$ cat src/rtl/scan_seq_detector.sv
// Parametrised serial pattern detector (KMP next-state table built at elaboration)
// with a saturating match counter; every flop sits on one scan chain.
module scan_seq_detector #(
   parameter int                  PAT_LEN = 4,
   parameter logic [PAT_LEN-1:0]  PATTERN = 4'b1011,
   parameter int                  OVERLAP = 1,
   parameter int                  CNT_W   = 4,
   parameter int                  SW      = $clog2(PAT_LEN + 1)
) (
   input  logic             clk,
   input  logic             rst,
   input  logic             scan_enable,
   input  logic             scan_in,
   output logic             scan_out,
   input  logic             en,
   input  logic             clr,
   input  logic             inp,
   output logic             out,
   output logic [CNT_W-1:0] match_cnt
);

   localparam int               NUM_ST   = 2 ** SW;
   localparam int               TBL_W    = 2 * NUM_ST * SW;
   localparam int               CHAIN_W  = SW + CNT_W;
   localparam logic [SW-1:0]    ST_MATCH = SW'(PAT_LEN);
   localparam logic [CNT_W-1:0] CNT_MAX  = {CNT_W{1'b1}};

   // Entry (s, b) holds the next state from state s on input bit b, SW bits wide.
   function automatic logic [TBL_W-1:0] build_tbl();
      logic [TBL_W-1:0] t;
      logic             ch;
      logic             ok;
      int               border;
      int               eff;
      int               best;
      int               pos;
      t      = '0;
      border = 0;
      for (int k = 1; k < PAT_LEN; k++) begin
         ok = 1'b1;
         for (int j = 0; j < k; j++) begin
            if (PATTERN[PAT_LEN-1-j] != PATTERN[k-1-j]) ok = 1'b0;
         end
         if (ok) border = k;
      end
      for (int s = 0; s < NUM_ST; s++) begin
         for (int b = 0; b < 2; b++) begin
            if (s < PAT_LEN)       eff = s;
            else if (s == PAT_LEN) eff = (OVERLAP != 0) ? border : 0;
            else                   eff = 0;
            // Longest suffix of (matched prefix, b) that is also a pattern prefix.
            best = 0;
            for (int k = 1; k <= eff + 1; k++) begin
               ok = 1'b1;
               for (int j = 0; j < k; j++) begin
                  pos = eff + 1 - k + j;
                  ch  = (pos < eff) ? PATTERN[PAT_LEN-1-pos] : b[0];
                  if (ch != PATTERN[PAT_LEN-1-j]) ok = 1'b0;
               end
               if (ok) best = k;
            end
            t[(s*2+b)*SW +: SW] = best[SW-1:0];
         end
      end
      return t;
   endfunction

   localparam logic [TBL_W-1:0] NXT_TBL = build_tbl();

   logic [SW-1:0]      r_state;
   logic [CNT_W-1:0]   r_cnt;
   logic [SW-1:0]      w_next;
   logic [CHAIN_W-1:0] w_chain;

   // Next-state lookup and scan chain view of all flops.
   always_comb begin
      w_next  = NXT_TBL[(int'({r_state, inp}) * SW) +: SW];
      w_chain = {r_cnt, r_state};
   end

   // State and counter: reset, scan shift, or functional update.
   always_ff @(posedge clk or negedge rst) begin
      if (!rst) begin
         r_state <= '0;
         r_cnt   <= '0;
      end else if (scan_enable) begin
         {r_cnt, r_state} <= {w_chain[CHAIN_W-2:0], scan_in};
      end else begin
         if (en) r_state <= w_next;
         else    r_state <= r_state;
         if (clr)
            r_cnt <= '0;
         else if (en && (w_next == ST_MATCH) && (r_cnt != CNT_MAX))
            r_cnt <= r_cnt + {{(CNT_W-1){1'b0}}, 1'b1};
         else
            r_cnt <= r_cnt;
      end
   end

   assign out       = (r_state == ST_MATCH);
   assign match_cnt = r_cnt;
   assign scan_out  = r_cnt[CNT_W-1];

endmodule
$ cat config.mk
export PLATFORM = ihp-sg13g2
export DESIGN_NAME = scan_seq_detector
export DESIGN_NICKNAME = d
export VERILOG_FILES = /design/src/rtl/scan_seq_detector.sv
export SDC_FILE = /design/constraint.sdc
export NUM_CORES = 1
export LEC_CHECK = 0
export BUFFER_PORTS_ARGS = -buffer_cell sg13g2_buf_1
export CAP_MARGIN = 20
export CORE_AREA = 18 18 81 84
export CTS_BUF_LIST = sg13g2_buf_2
export CTS_CLUSTER_SIZE = 8
export DETAILED_ROUTE_END_ITERATION = 8
export DIE_AREA = 0 0 99 102
export SLEW_MARGIN = 20
export SYNTH_ARGS = -nofsm -noshare
export SYNTH_HDL_FRONTEND = slang
export SYNTH_SLANG_ARGS = --single-unit
$ cat constraint.sdc
create_clock -name clk -period 1.6 [get_ports clk]
set_input_delay 0.48 -clock clk [delete_from_list [all_inputs] [get_ports clk]]
set_output_delay 0.48 -clock clk [all_outputs]
set_load 0.02 [all_outputs]
$ cat ihp-sg13g2_excerpts/config.mk
# Some lines of ihp-sg13g2/config.mk
# The design's config.mk overrides what is set with ?=.
export DONT_USE_CELLS += \
sg13g2_lgcp_1 \
sg13g2_sighold \
sg13g2_slgcp_1 \
sg13g2_dfrbp_2
export MIN_ROUTING_LAYER    ?= Metal2
export MAX_ROUTING_LAYER    ?= Metal5
$ cat ihp-sg13g2_excerpts/tech.lef
# Some lines of ihp-sg13g2/lef/sg13g2_tech.lef
LAYER Metal1
  TYPE ROUTING ;
  DIRECTION HORIZONTAL ;
  PITCH 0.42 ;
  WIDTH 0.16 ;
END Metal1
LAYER Metal2
  TYPE ROUTING ;
  DIRECTION VERTICAL ;
  PITCH 0.48 ;
  WIDTH 0.20 ;
END Metal2
LAYER Metal3
  TYPE ROUTING ;
  DIRECTION HORIZONTAL ;
  PITCH 0.42 ;
  WIDTH 0.20 ;
END Metal3
LAYER Metal4
  TYPE ROUTING ;
  DIRECTION VERTICAL ;
  PITCH 0.48 ;
  WIDTH 0.20 ;
END Metal4
LAYER Metal5
  TYPE ROUTING ;
  DIRECTION HORIZONTAL ;
  PITCH 0.42 ;
  WIDTH 0.20 ;
END Metal5
# Some lines of ihp-sg13g2/lef/sg13g2_stdcell.lef
SITE CoreSite
  CLASS CORE ;
  SIZE 0.48 BY 3.78 ;
END CoreSite
$ cat ihp-sg13g2_excerpts/setRC.tcl
# Some lines of ihp-sg13g2/setRC.tcl
# kohm/um and pF/um, for estimates until the routed wires are extracted.
set_layer_rc -layer Metal2 -resistance 2.53519E-03 -capacitance 1.69121E-04
set_layer_rc -layer Metal3 -resistance 1.54329E-03 -capacitance 1.82832E-04
set_layer_rc -layer Metal4 -resistance 6.31424E-04 -capacitance 1.66454E-04
set_layer_rc -layer Metal5 -resistance 6.84051E-04 -capacitance 8.57431E-05
set_wire_rc -signal -resistance 2.07259E-03 -capacitance 1.73072E-04
set_wire_rc -clock -resistance 2.48603E-03 -capacitance 1.44812E-04
$ cat ihp-sg13g2_excerpts/cells.lib
/* An excerpt, not the whole library; the values are those that the flow read. It holds, for a
   selection of cell families, the type with the most instances after synthesis of run 1. It also
   covers part of the worst setup path after layout of run 1. Delay tables are given for some arcs
   of that path, cut to the rows and columns near its slews and loads. Everything else is left out.
   */
/* ihp-sg13g2/lib/sg13g2_stdcell_typ_1p20V_25C.lib */
library (sg13g2_stdcell_typ_1p20V_25C) {
  delay_model : table_lookup;
  capacitive_load_unit (1,pf);
  leakage_power_unit : "1pW";
  time_unit : "1ns";
  voltage_unit : "1V";
  nom_temperature : 25;
  nom_voltage : 1.2;
  operating_conditions (sg13g2_stdcell_typ_1p20V_25C) {
    process : 1;
    temperature : 25;
    voltage : 1.2;
  }
  lu_table_template (TIMING_DELAY_7x7ds1) {
    variable_1 : input_net_transition;
    variable_2 : total_output_net_capacitance;
  }
  cell (sg13g2_buf_1) {
    area : 7.2576;
    pin (X) {
      direction : "output";
      function : "A";
      timing () {
        related_pin : "A";
        timing_sense : positive_unate;
        timing_type : combinational;
        cell_rise (TIMING_DELAY_7x7ds1) {
          index_1 ("0.0966, 0.174");
          index_2 ("0.0234, 0.039, 0.0648");
          values ( \
            "0.149228, 0.192875, 0.26469", \
            "0.170779, 0.214343, 0.286279" \
          );
        }
      }
    }
    pin (A) {
      direction : "input";
      capacitance : 0.00226339;
    }
  }
  cell (sg13g2_dfrbpq_1) {
    area : 48.9888;
    cell_leakage_power : 510.516;
    pin (Q) {
      direction : "output";
      function : "IQ";
      timing () {
        related_pin : "CLK";
        timing_sense : non_unate;
        timing_type : rising_edge;
        cell_rise (TIMING_DELAY_7x7ds1) {
          index_1 ("0.0186, 0.0966, 0.174");
          index_2 ("0.001, 0.0234");
          values ( \
            "0.156312, 0.221556", \
            "0.193883, 0.259702", \
            "0.219552, 0.28525" \
          );
        }
      }
    }
    pin (CLK) {
      direction : "input";
      capacitance : 0.00276968;
    }
    pin (D) {
      direction : "input";
      capacitance : 0.00141962;
    }
    pin (RESET_B) {
      direction : "input";
      capacitance : 0.00508666;
    }
    ff (IQ,IQN) {
      clear : "RESET_B'";
      clocked_on : "CLK";
      next_state : "D";
    }
  }
  cell (sg13g2_inv_1) {
    area : 5.4432;
    cell_leakage_power : 63.0032;
    pin (Y) {
      direction : "output";
      function : "!(A)";
      timing () {
        related_pin : "A";
        timing_sense : negative_unate;
        timing_type : combinational;
        cell_fall (TIMING_DELAY_7x7ds1) {
          index_1 ("0.0186, 0.0966, 0.174");
          index_2 ("0.001, 0.0234");
          values ( \
            "0.0198838, 0.0721482", \
            "0.0396842, 0.11785", \
            "0.0504068, 0.151895" \
          );
        }
      }
    }
    pin (A) {
      direction : "input";
      capacitance : 0.00286745;
    }
  }
  cell (sg13g2_nor3_1) {
    area : 9.072;
    pin (Y) {
      direction : "output";
      function : "!(A+B+C)";
      timing () {
        related_pin : "A";
        timing_sense : negative_unate;
        timing_type : combinational;
        cell_rise (TIMING_DELAY_7x7ds1) {
          index_1 ("0.0186, 0.0966");
          index_2 ("0.001, 0.0234");
          values ( \
            "0.0767666, 0.275602", \
            "0.10234, 0.302984" \
          );
        }
      }
    }
    pin (A) {
      direction : "input";
      capacitance : 0.00301098;
    }
    pin (B) {
      direction : "input";
      capacitance : 0.00302226;
    }
    pin (C) {
      direction : "input";
      capacitance : 0.00289876;
    }
  }
  cell (sg13g2_o21ai_1) {
    area : 9.072;
    cell_leakage_power : 126.64;
    pin (Y) {
      direction : "output";
      function : "!((A1+A2)*B1)";
    }
    pin (A1) {
      direction : "input";
      capacitance : 0.00337155;
    }
    pin (A2) {
      direction : "input";
      capacitance : 0.0033406;
    }
    pin (B1) {
      direction : "input";
      capacitance : 0.00320963;
    }
  }
}
Use of the excerpt's cells after synthesis of run 1
cells by type
  library cell      number  area of all instances (um^2)
  o21ai_1           12      108.9
  dfrbpq_1          7       342.9
  inv_1             7       38.1
  buf_1             2       14.5
  nor3_1            1       9.1
  other types (14)  29      293.9
  all cells         58      807.3

Cell delays on the worst setup path of the routed design of run 1
With extracted wires. A load is pins plus wire; the timer also models wire resistance, so a delay can differ from the table's value at that load.

launch
  path kind = register to output
  launch clock arrival = 0.1468 ns

arcs
  library cell  timing arc  edge in and out  input wire delay (ns)  slew at the input (ns)  fanout  output load (pF)  cell delay (ns)
  dfrbpq_1      CLK->Q      rise->rise       0.0000                 0.0406                  5       0.0187            0.2185
  inv_1         A->Y        rise->fall       0.0003                 0.0836                  2       0.0079            0.0591
  nor3_1        A->Y        fall->rise       0.0000                 0.0413                  2       0.0074            0.1410
  buf_1         A->X        rise->rise       0.0000                 0.1334                  1       0.0254            0.1647

at the end point
  arrival time = 0.7310 ns
  required time = 1.1200 ns
  setup slack = 0.3890 ns

==> results of run 1 <==
flip-flops by register name (all words and copies together) (netlist names):
register   flops
r_state        3
match_cnt      4
stage by stage:
stage	std cells	worst slack [ns]	hold WS (ns)
6_report	73	0.389	0.324
2_1_floorplan	58	0.438	0.291
3_3_place_gp	69	0.278	0.322
4_1_cts	73	0.383	0.328
5_1_grt	73	0.299	0.341
3_5_place_dp	69	0.255	0.319
placed cells by master, fill, tap and decap left out:
master / count
a21o_1: 1
a221oi_1: 1
a22oi_1: 2
and2_1: 1
and3_1: 1
buf_1: 13
buf_2: 3
dfrbpq_1: 7
inv_1: 8
mux2_1: 1
mux2_2: 1
nand2_1: 6
nand2b_1: 3
nand3_1: 1
nand3b_1: 2
nor2_1: 6
nor3_1: 1
nor4_1: 2
o21ai_1: 12
or4_1: 1
Yosys cell counts:
cell type / number
o21ai_1: 12
dfrbpq_1: 7
inv_1: 7
nand2_1: 6
nor2_1: 6
nand2b_1: 3
a22oi_1: 2
buf_1: 2
nand3b_1: 2
nor4_1: 2
a21o_1: 1
a221oi_1: 1
and2_1: 1
and3_1: 1
mux2_1: 1
mux2_2: 1
nand3_1: 1
nor3_1: 1
or4_1: 1
logic make-up (layout without fill, tap and decap cells):
family	after synthesis	count (layout)	share of synthesized area, %
AO/OA/AOI/OAI	16	16	19.5
flip-flops	7	7	42.5
multiplexers	2	2	4.72
buffers and inverters	9	24	6.52
AND/OR/NAND/NOR	24	24	26.7
routing by layer:
metal / track usage [%] / vias up / wire [um]
Metal1: - / 235 / -
Metal2: 6.39 / 173 / 866
Metal3: 3.46 / 2 / 645
Metal4: 0 / 0 / 1
Metal5: 0 / - / 0
where the power goes:
| part | switching (mW) | internal [mW] |
|---|---|---|
| clock network | 0.0379 | 0.0388 |
| logic | 0.0368 | 0.0244 |
| registers | 0.0166 | 0.261 |
layout make-up:
class	count	area (um2)
Multi-Input combinational cell	42	412
Clock buffer	3	27.2
Sequential cell	7	343
Clock inverter	1	5.44
Fill cell	296	3090
Timing Repair Buffer	13	94.3
Inverter	7	38.1
worst register-to-register path, stage delays in order, from the launching register on:
cell	delay, ns
dfrbpq_1	0.24
nand3_1	0.16
or4_1	0.25
mux2_1	0.13
o21ai_1	0.07
how the worst max path moves through the flow:
stage / endpoint / slack, ns / cells past startpoint
3_5_place_dp: match_cnt[1] / 0.26 / 5
2_1_floorplan: match_cnt[1] / 0.44 / 4
3_3_place_gp: match_cnt[1] / 0.28 / 5
5_1_grt: out / 0.30 / 3
6_report: out / 0.39 / 3
4_1_cts: out / 0.38 / 3
==> out/qor.txt, run 1 <==
crit path max-delay cell type = dfrbpq_1
WHS Endpoint = match_cnt[0]
Clock Latency Late Sink = 0.15 ns
floorplan die width = 99 um
Fin. Hold Viols = 0
cell types occupying the most area after synthesis = dfrbpq_1, o21ai_1, nand2_1, nor2_1, inv_1
combined buffer and inverter count along the critical path = 2
sinks on the clock net = 7
logic depth of the worst register-to-register path = 4
setup repair after global routing missed its margin = no
Final min period = 1.21 ns
GRT Total Usage = 2.39%
arrival time of the worst setup path = 0.73 ns
area inside the core boundary = 4010 um2
post-DR vias/cell = 5.62
power density over cell area = 452 nW/um2
buffer levels on the longest clock path = 2
well-tap cell count = 0
number of instances in the synthesized netlist = 58
flop-to-flop setup slack = 0.61 ns
Seq cells post-synth = 7
residual overflow from global routing = 0
highest achievable clock rate = 826 MHz
Initial Util = 20.1%
GP Congestion = 0.472
total number of vias = 410
DRC violation total after the first TritonRoute iteration = 37
fraction of the yosys area taken by sequential cells = 42.5%
area enclosed by the die boundary = 10100 um2
number of global-route vias before repair = 403
critical path startpoint category = register
Crit path required time = 1.12 ns
CTS-repair resized insts = 0
antenna diode instance count = 0
aggregate routed wire length = 1510 um
VDD IR max = 0.000553 V
kind of end point of the critical path = output pin
Final TNS setup = 0 ns
status = complete, no violations
DRT antenna net count = 0
Critical R2R Launch = r_state[0]
highest cell delay on the worst timing path = 0.22 ns
largest net degree at the start of global routing = 9
HPWL Detailed = 1270 um
deepest level of the CTS H-tree = 1
Final Power = 416 uW
DRC = 0
Die Span Y = 102 um
share of layout cells above drive strength 1 = 5.48%
hold path startpoint = r_state[2]
Leakage = 193 nW
CTS Buf Count = 3
global-route wire length before repair = 2510 um
initial antenna violation count = 0
number of max-slew violations in the final report = 0
reported max-cap violation count = 0
final net count = 81
standard cell area after detailed placement = 887 um2
number of nets produced by synthesis = 65
PortBufs = 12
TritonCTS clock tree = done
type of the most critical hold path = register to register
critical setup path kind = register to output pin
yosys warns = 1
syn_area_per_cell = 13.9 um2
fraction of the cycle the final worst path needs = 75.7%
CP max FO = 5
count of buffers added by post-CTS timing repair for setup = 0
cell area after synthesis = 807 um2
Finished Core Util = 22.9%
crit path cell chain = inv_1, nor3_1, buf_1
Hold Buf Count CTS = 0
number of max-fanout violations in the final report = 0
CTS clock-pin slew for the worst setup and hold paths = 0.04 ns
I/O pin total = 13
Detailed Routing Iterations Pass 1 = 4
maximum clock skew at final layout = 0.00256 ns
capture instance of the worst register-to-register path = match_cnt[1]
actual slew at the worst max-slew pin = 0.183 ns
clk root buf = buf_2
number of different library cells in the post-synthesis netlist = 19
number of placement rows = 17
Top delay family on crit path = flip-flops
area growth from synthesis to final layout = 13.9%
share of the synthesized area in the top cell type = 42.5%
final non-filler cell area = 920 um2
first element of the critical path = r_state[2]
average wire per standard cell = 20.7 um
largest area contributor in the synthesized netlist = dfrbpq_1
final setup fails = 0
number of cells on the worst hold path = 2
max-slew headroom at the worst pin = 92.7%
(Power assumes the default switching activity.)
==> inputs of run 2 (changes only) <==
==> constraint.sdc (replaced) <==
create_clock -name clk -period 1 [get_ports clk]
set_input_delay 0.3 -clock clk [delete_from_list [all_inputs] [get_ports clk]]
set_output_delay 0.3 -clock clk [all_outputs]
set_load 0.02 [all_outputs]
==> run 2 against run 1 <==
Against the previous run:
- sequential share of layout area fell by 2.2 points
- setup slack got worse by 0.35 ns
- total power grew 63%
- core utilization rose by 1.5 points
- largest power group unchanged
- routed wire length up 1.1%
- sequential power is 61% higher
- critical path depth unchanged
- clock skew is 0.00095 ns lower
- first-iteration DRC count fell by 68%
- register-to-register slack got worse by 0.52 ns
- critical path type unchanged
- cell area up 6.7%
- highest routed layer is now Metal3
- cell count up 9.6%
==> out/qor.txt, run 2 (synthesis gave the netlist of run 1 again) <==
status = complete, no violations (unchanged)
residual overflow from global routing = 0 (unchanged)
CTS clock-pin slew for the worst setup and hold paths = 0.04 ns (about the same)
flop-to-flop setup slack = 0.09 ns (was 0.61 ns)
aggregate routed wire length = 1530 um (was 1510 um)
average wire per standard cell = 19.1 um (was 20.7 um)
sinks on the clock net = 7 (unchanged)
reported max-cap violation count = 0 (unchanged)
Initial Util = 20.1% (unchanged)
maximum clock skew at final layout = 0.00160 ns (was 0.00256 ns)
Metal4 demand-to-capacity share in global routing = 0% (unchanged)
Global Route Metal2 Usage = 6.06% (was 6.39%)
post-DR vias/cell = 5.14 (was 5.62)
number of max-slew violations in the final report = 0 (unchanged)
area enclosed by the die boundary = 10100 um2 (unchanged)
critical path startpoint category = register (unchanged)
fraction of the cycle the final worst path needs = 96.5%
count of buffers added by post-CTS timing repair for setup = 0 (unchanged)
Fin. Hold Viols = 0 (unchanged)
final net count = 88 (was 81)
number of global-route vias before repair = 426 (was 403)
Final min period = 0.965 ns
Clock power frac = 18.0% (was 18.5%)
Leakage = 189 nW (was 193 nW)
actual slew at the worst max-slew pin = 0.176 ns (was 0.183 ns)
Final TNS setup = 0 ns (unchanged)
Clock Latency Late Sink = 0.15 ns (about the same)
global-route wire length before repair = 2550 um (was 2510 um)
TritonCTS clock tree = done (unchanged)
CP max FO = 5 (unchanged)
area inside the core boundary = 4010 um2 (unchanged)
detailed-routed wire length on Metal3 = 661 um (was 645 um)
final setup fails = 0 (unchanged)
max-slew headroom at the worst pin = 93.0% (was 92.7%)
DRC violation total after the first TritonRoute iteration = 12 (was 37)
buffer levels on the longest clock path = 2 (unchanged)
share of layout cells above drive strength 1 = 8.75% (was 5.48%)
commonest cells after routing, fill and taps aside = buf_1, o21ai_1, inv_1 (unchanged)
Metal2 wire length = 868 um (was 866 um)
Final Power = 677 uW (was 416 uW)
well-tap cell count = 0 (unchanged)
combined area of the multi-input logic cells = 419 um2 (was 412 um2)
HPWL Detailed = 1300 um (was 1270 um)
largest net degree at the start of global routing = 9 (unchanged)
Hold Buf Count CTS = 0 (unchanged)
Reg power frac = 65.9% (was 66.8%)
number of placement rows = 17 (unchanged)
arrival time of the worst setup path = 0.67 ns (was 0.73 ns)
Int Power = 528 uW (was 324 uW)
combined flip-flop and latch cell area = 345 um2 (was 343 um2)
Critical R2R Launch = r_state[0] (unchanged)
Metal3 Use GR = 3.83% (was 3.46%)
type of the most critical hold path = input pin to register (was register to register)
antenna diode instance count = 0 (unchanged)
Detailed Routing Iterations Pass 1 = 4 (unchanged)
initial antenna violation count = 0 (unchanged)
peak-usage layer in the global routing report = Metal2 (unchanged)
area growth from synthesis to final layout = 21.6% (was 13.9%)
fraction of power spent switching nets = 22.1% (was 21.9%)
power density over cell area = 690 nW/um2 (was 452 nW/um2)
net switching power = 150 uW (was 91.3 uW)
PortBufs = 12 (unchanged)
max FFs per register = 4 (unchanged)
GRT Total Usage = 2.42% (was 2.39%)
Metal4 wirelength from detailed routing = 0 um (was 1 um)
number of max-fanout violations in the final report = 0 (unchanged)
Die Span Y = 102 um (unchanged)
Comb pwr share = 16.1% (was 14.7%)
FILL cells = 296 (unchanged)
clk root buf = buf_2 (unchanged)
deepest level of the CTS H-tree = 1 (unchanged)
Finished Core Util = 24.5% (was 22.9%)
total number of vias = 411 (was 410)
critical setup path kind = register to output pin (unchanged)
hold path startpoint = scan_in (was r_state[2])
highest achievable clock rate = 1040 MHz
floorplan die width = 99 um (unchanged)
VDD IR max = 0.00349 V (was 0.000553 V)
DRC = 0 (unchanged)
Crit path required time = 0.70 ns (was 1.12 ns)
most common cell after layout, fill and taps aside = buf_1 (unchanged)
kind of end point of the critical path = output pin (unchanged)
setup repair after global routing missed its margin = no (unchanged)
GP Congestion = 0.470 (was 0.472)
DRT antenna net count = 0 (unchanged)
CTS Buf Count = 3 (unchanged)
I/O pin total = 13 (unchanged)
first element of the critical path = r_state[2] (unchanged)
-- run 2: changes by cell type in the layout (fill, tap and decap cells not counted) --
cell,change
buf_1,+6
buf_2,+1
dfrbpq_1,-1
dfrbpq_2,+1
nor3_1,-1
nor3_2,+1
-- run 2: power groups by stage --
stage          combinational (mW)  sequential [mW]  clock, mW
2_1_floorplan              0.0575            0.451          0
3_3_place_gp                0.106            0.449          0
3_5_place_dp                0.108            0.449          0
4_1_cts                     0.110            0.445      0.124
5_1_grt                     0.124            0.451      0.133
6_report                    0.109            0.447      0.122
-- run 2: worst paths after layout --
path                                end  depth (start not counted)
hold / removal               r_state[0]                          3
hold reg to reg            match_cnt[0]                          2
max in group asynchronous    r_state[0]                          1
setup reg to reg           match_cnt[1]                          4
setup / recovery                    out                          3
min in group asynchronous  match_cnt[3]                          1
-- run 2: cell type report --
class | count | area share [%]
multi-input cells | 42 | 42.7
flip-flops and latches | 7 | 35.1
repair buffers | 20 | 15.0
inverters | 7 | 3.88
clock buffers | 3 | 2.77
clock inverters | 1 | 0.555
-- run 2: metrics by stage --
stage | std cells | instance area, um2 | hold WS [ns] | worst slack, ns
floorplan | 58 | 807 | 0.291 | 0.0185
detailed placement | 76 | 938 | 0.332 | -0.0250
global route | 80 | 982 | 0.314 | 0.000611
CTS | 80 | 980 | 0.314 | 0.00971
finish | 80 | 982 | 0.312 | 0.0347
global placement | 76 | 938 | 0.327 | -0.0215
-- run 2: timing repair --
| item | CTS | global route |
|---|---|---|
| resized for setup | 2 | 1 |
| endpoints found under the hold margin | 0 | 0 |
| endpoints found under the setup margin | 1 | 1 |
-- run 2: routing by layer --
| layer | share of wire [%] | vias up |
|---|---|---|
| Metal5 | 0 | - |
| Metal4 | 0 | 0 |
| Metal3 | 43 | 0 |
| Metal2 | 57 | 163 |
| Metal1 | - | 248 |
-- run 2: critical path: stages, from the launching register on --
cell      delay [ns]
dfrbpq_2        0.21
inv_1           0.06
nor3_2          0.12
buf_2           0.13
==> inputs of run 3 (changes only) <==
--- a/config.mk
+++ b/config.mk
@@ -12,6 +12,7 @@
 export CTS_CLUSTER_SIZE = 8
 export DETAILED_ROUTE_END_ITERATION = 8
 export DIE_AREA = 0 0 99 102
+export SETUP_SLACK_MARGIN = 0.15
 export SLEW_MARGIN = 20
 export SYNTH_ARGS = -nofsm -noshare
 export SYNTH_HDL_FRONTEND = slang
==> run 3 against run 2 <==
Against the previous run:
- cell count up 14%
- non-clock buffer count is 11 higher
- via count up 22%
- fmax increased by 3.1%
- combinational power is 61% higher
- critical path type unchanged
- global-route usage is 0.25 points higher
==> out/qor.txt, run 3 (synthesis gave the netlist of run 1 again) <==
status = complete, no violations (unchanged)
residual overflow from global routing = 0 (unchanged)
GP Congestion = 0.471 (was 0.470)
critical setup path kind = register to output pin (unchanged)
number of max-fanout violations in the final report = 0 (unchanged)
TritonCTS clock tree = done (unchanged)
DRT antenna net count = 0 (unchanged)
reported max-cap violation count = 0 (unchanged)
area growth from synthesis to final layout = 45.4% (was 21.6%)
Final TNS setup = 0 ns (unchanged)
Detailed Routing Iterations Pass 1 = 4 (unchanged)
final net count = 99 (was 88)
FILL cells = 295 (was 296)
CTS Buf Count = 3 (unchanged)
HPWL Detailed = 1380 um (was 1300 um)
max FFs per register = 4 (unchanged)
actual slew at the worst max-slew pin = 0.189 ns (was 0.176 ns)
antenna diode instance count = 0 (unchanged)
crit path cell chain = inv_2, nor3_2, buf_2 (was inv_1, nor3_2, buf_2)
average wire per standard cell = 20.7 um (was 19.1 um)
Top delay family on crit path = flip-flops (unchanged)
Final min period = 0.937 ns (was 0.965 ns)
kind of end point of the critical path = output pin (unchanged)
GRT Total Usage = 2.67% (was 2.42%)
aggregate routed wire length = 1890 um (was 1530 um)
Metal4 wirelength from detailed routing = 26 um (was 0 um)
Finished Core Util = 29.3% (was 24.5%)
commonest cells after routing, fill and taps aside = buf_1, o21ai_1, buf_2 (was buf_1, o21ai_1, inv_1)
max-slew headroom at the worst pin = 92.5% (was 93.0%)
share of layout cells above drive strength 1 = 25.3% (was 8.75%)
deepest level of the CTS H-tree = 1 (unchanged)
CP max FO = 3 (was 5)
most common cell after layout, fill and taps aside = buf_1 (unchanged)
number of placement rows = 17 (unchanged)
buffer levels on the longest clock path = 2 (unchanged)
Final Power = 743 uW (was 677 uW)
Crit path required time = 0.70 ns (about the same)
total number of vias = 503 (was 411)
clk root buf = buf_2 (unchanged)
setup repair after global routing missed its margin = yes (was no)
Metal2 wire length = 1130 um (was 868 um)
area inside the core boundary = 4010 um2 (unchanged)
VDD IR max = 0.00343 V (was 0.00349 V)
Initial Util = 20.1% (unchanged)
post-DR vias/cell = 5.53 (was 5.14)
number of global-route vias before repair = 479 (was 426)
final setup fails = 0 (unchanged)
crit path max-delay cell type = dfrbpq_2 (unchanged)
arrival time of the worst setup path = 0.64 ns (was 0.67 ns)
global-route wire length before repair = 2940 um (was 2550 um)
highest cell delay on the worst timing path = 0.20 ns (was 0.21 ns)
detailed-routed wire length on Metal3 = 730 um (was 661 um)
DRC violation total after the first TritonRoute iteration = 15 (was 12)
I/O pin total = 13 (unchanged)
CTS clock-pin slew for the worst setup and hold paths = 0.04 ns (about the same)
well-tap cell count = 0 (unchanged)
initial antenna violation count = 0 (unchanged)
Clock Latency Late Sink = 0.15 ns (about the same)
Hold Buf Count CTS = 0 (unchanged)
PortBufs = 12 (unchanged)
area enclosed by the die boundary = 10100 um2 (unchanged)
Fin. Hold Viols = 0 (unchanged)
Die Span Y = 102 um (unchanged)
critical path startpoint category = register (unchanged)
number of max-slew violations in the final report = 0 (unchanged)
Leakage = 180 nW (was 189 nW)
floorplan die width = 99 um (unchanged)
combined buffer and inverter count along the critical path = 2 (unchanged)
highest achievable clock rate = 1070 MHz (was 1040 MHz)
power density over cell area = 633 nW/um2 (was 690 nW/um2)
fraction of the cycle the final worst path needs = 93.7% (was 96.5%)
sinks on the clock net = 7 (unchanged)
largest net degree at the start of global routing = 9 (unchanged)
DRC = 0 (unchanged)
maximum clock skew at final layout = 0.00135 ns (was 0.00160 ns)
type of the most critical hold path = input pin to register (unchanged)
==> run 3: changes by cell type in the layout (fill, tap and decap cells not counted) <==
cell | before | now
buf_8 | 0 | 5
dfrbpq_1 | 6 | 2
nor4_1 | 2 | 1
inv_2 | 0 | 1
dfrbpq_2 | 1 | 5
inv_1 | 8 | 7
nor2_1 | 6 | 5
buf_2 | 4 | 8
nor2_2 | 0 | 1
nor4_2 | 0 | 1
buf_1 | 19 | 21
==> run 3: path summary, 6_finish.rpt <==
check	start	endpoint	slack [ns]	cells after the start
worst max-delay path	r_state[2]	out	0.06	3
worst min-delay path	scan_in	r_state[0]	0.31	3
worst max register to register	match_cnt[2]	match_cnt[1]	0.12	4
worst min register to register	r_state[1]	r_state[2]	0.33	2
max in group asynchronous	rst	r_state[0]	0.51	1
min in group asynchronous	rst	match_cnt[2]	0.47	1
==> run 3: where the power goes <==
| group | switching (mW) | internal [mW] | total [mW] |
|---|---|---|---|
| Combinational | 0.0863 | 0.0884 | 0.175 |
| Clock | 0.0596 | 0.0620 | 0.122 |
| Sequential | 0.0221 | 0.425 | 0.447 |
| Total | 0.168 | 0.575 | 0.743 |
==> run 3: through the flow <==
| stage | cells | worst slack [ns] | instance area (um2) | hold WS [ns] |
|---|---|---|---|---|
| after floorplan | 58 | 0.0598 | 807 | 0.291 |
| after global placement | 75 | -0.0232 | 931 | 0.332 |
| after detailed placement | 75 | -0.0253 | 931 | 0.323 |
| after CTS | 85 | 0.0966 | 1080 | 0.315 |
| after global routing | 91 | 0.0195 | 1170 | 0.323 |
| final | 91 | 0.0634 | 1170 | 0.315 |
==> run 3: layer usage <==
| metal | vias up | share of wire (%) | track usage, % |
|---|---|---|---|
| Metal1 | 273 | - | - |
| Metal2 | 222 | 60 | 7.01 |
| Metal3 | 8 | 39 | 3.98 |
| Metal4 | 0 | 1.4 | 0 |
| Metal5 | - | 0 | 0 |
==> run 3: timing repair <==
action                                  4_1_cts  5_1_grt
setup buffers                                 6        6
pin swaps                                     1        6
gates resized for setup                      17        9
endpoints found under the setup margin        9        8
==> run 3: worst reg2reg max path: stages (launching register included) <==
cell      delay (ns)
dfrbpq_2        0.20
and3_1          0.09
or4_1           0.23
mux2_1          0.14
o21ai_1         0.10
==> run 3: area by class of cell <==
type	count	area (um2)	area share (%)
clock buffers	3	27.2	2.32
clock inverters	1	5.44	0.464
inverters	7	39.9	3.40
multi-input cells	42	434	36.9
flip-flops and latches	7	352	30.0
repair buffers	31	316	26.9
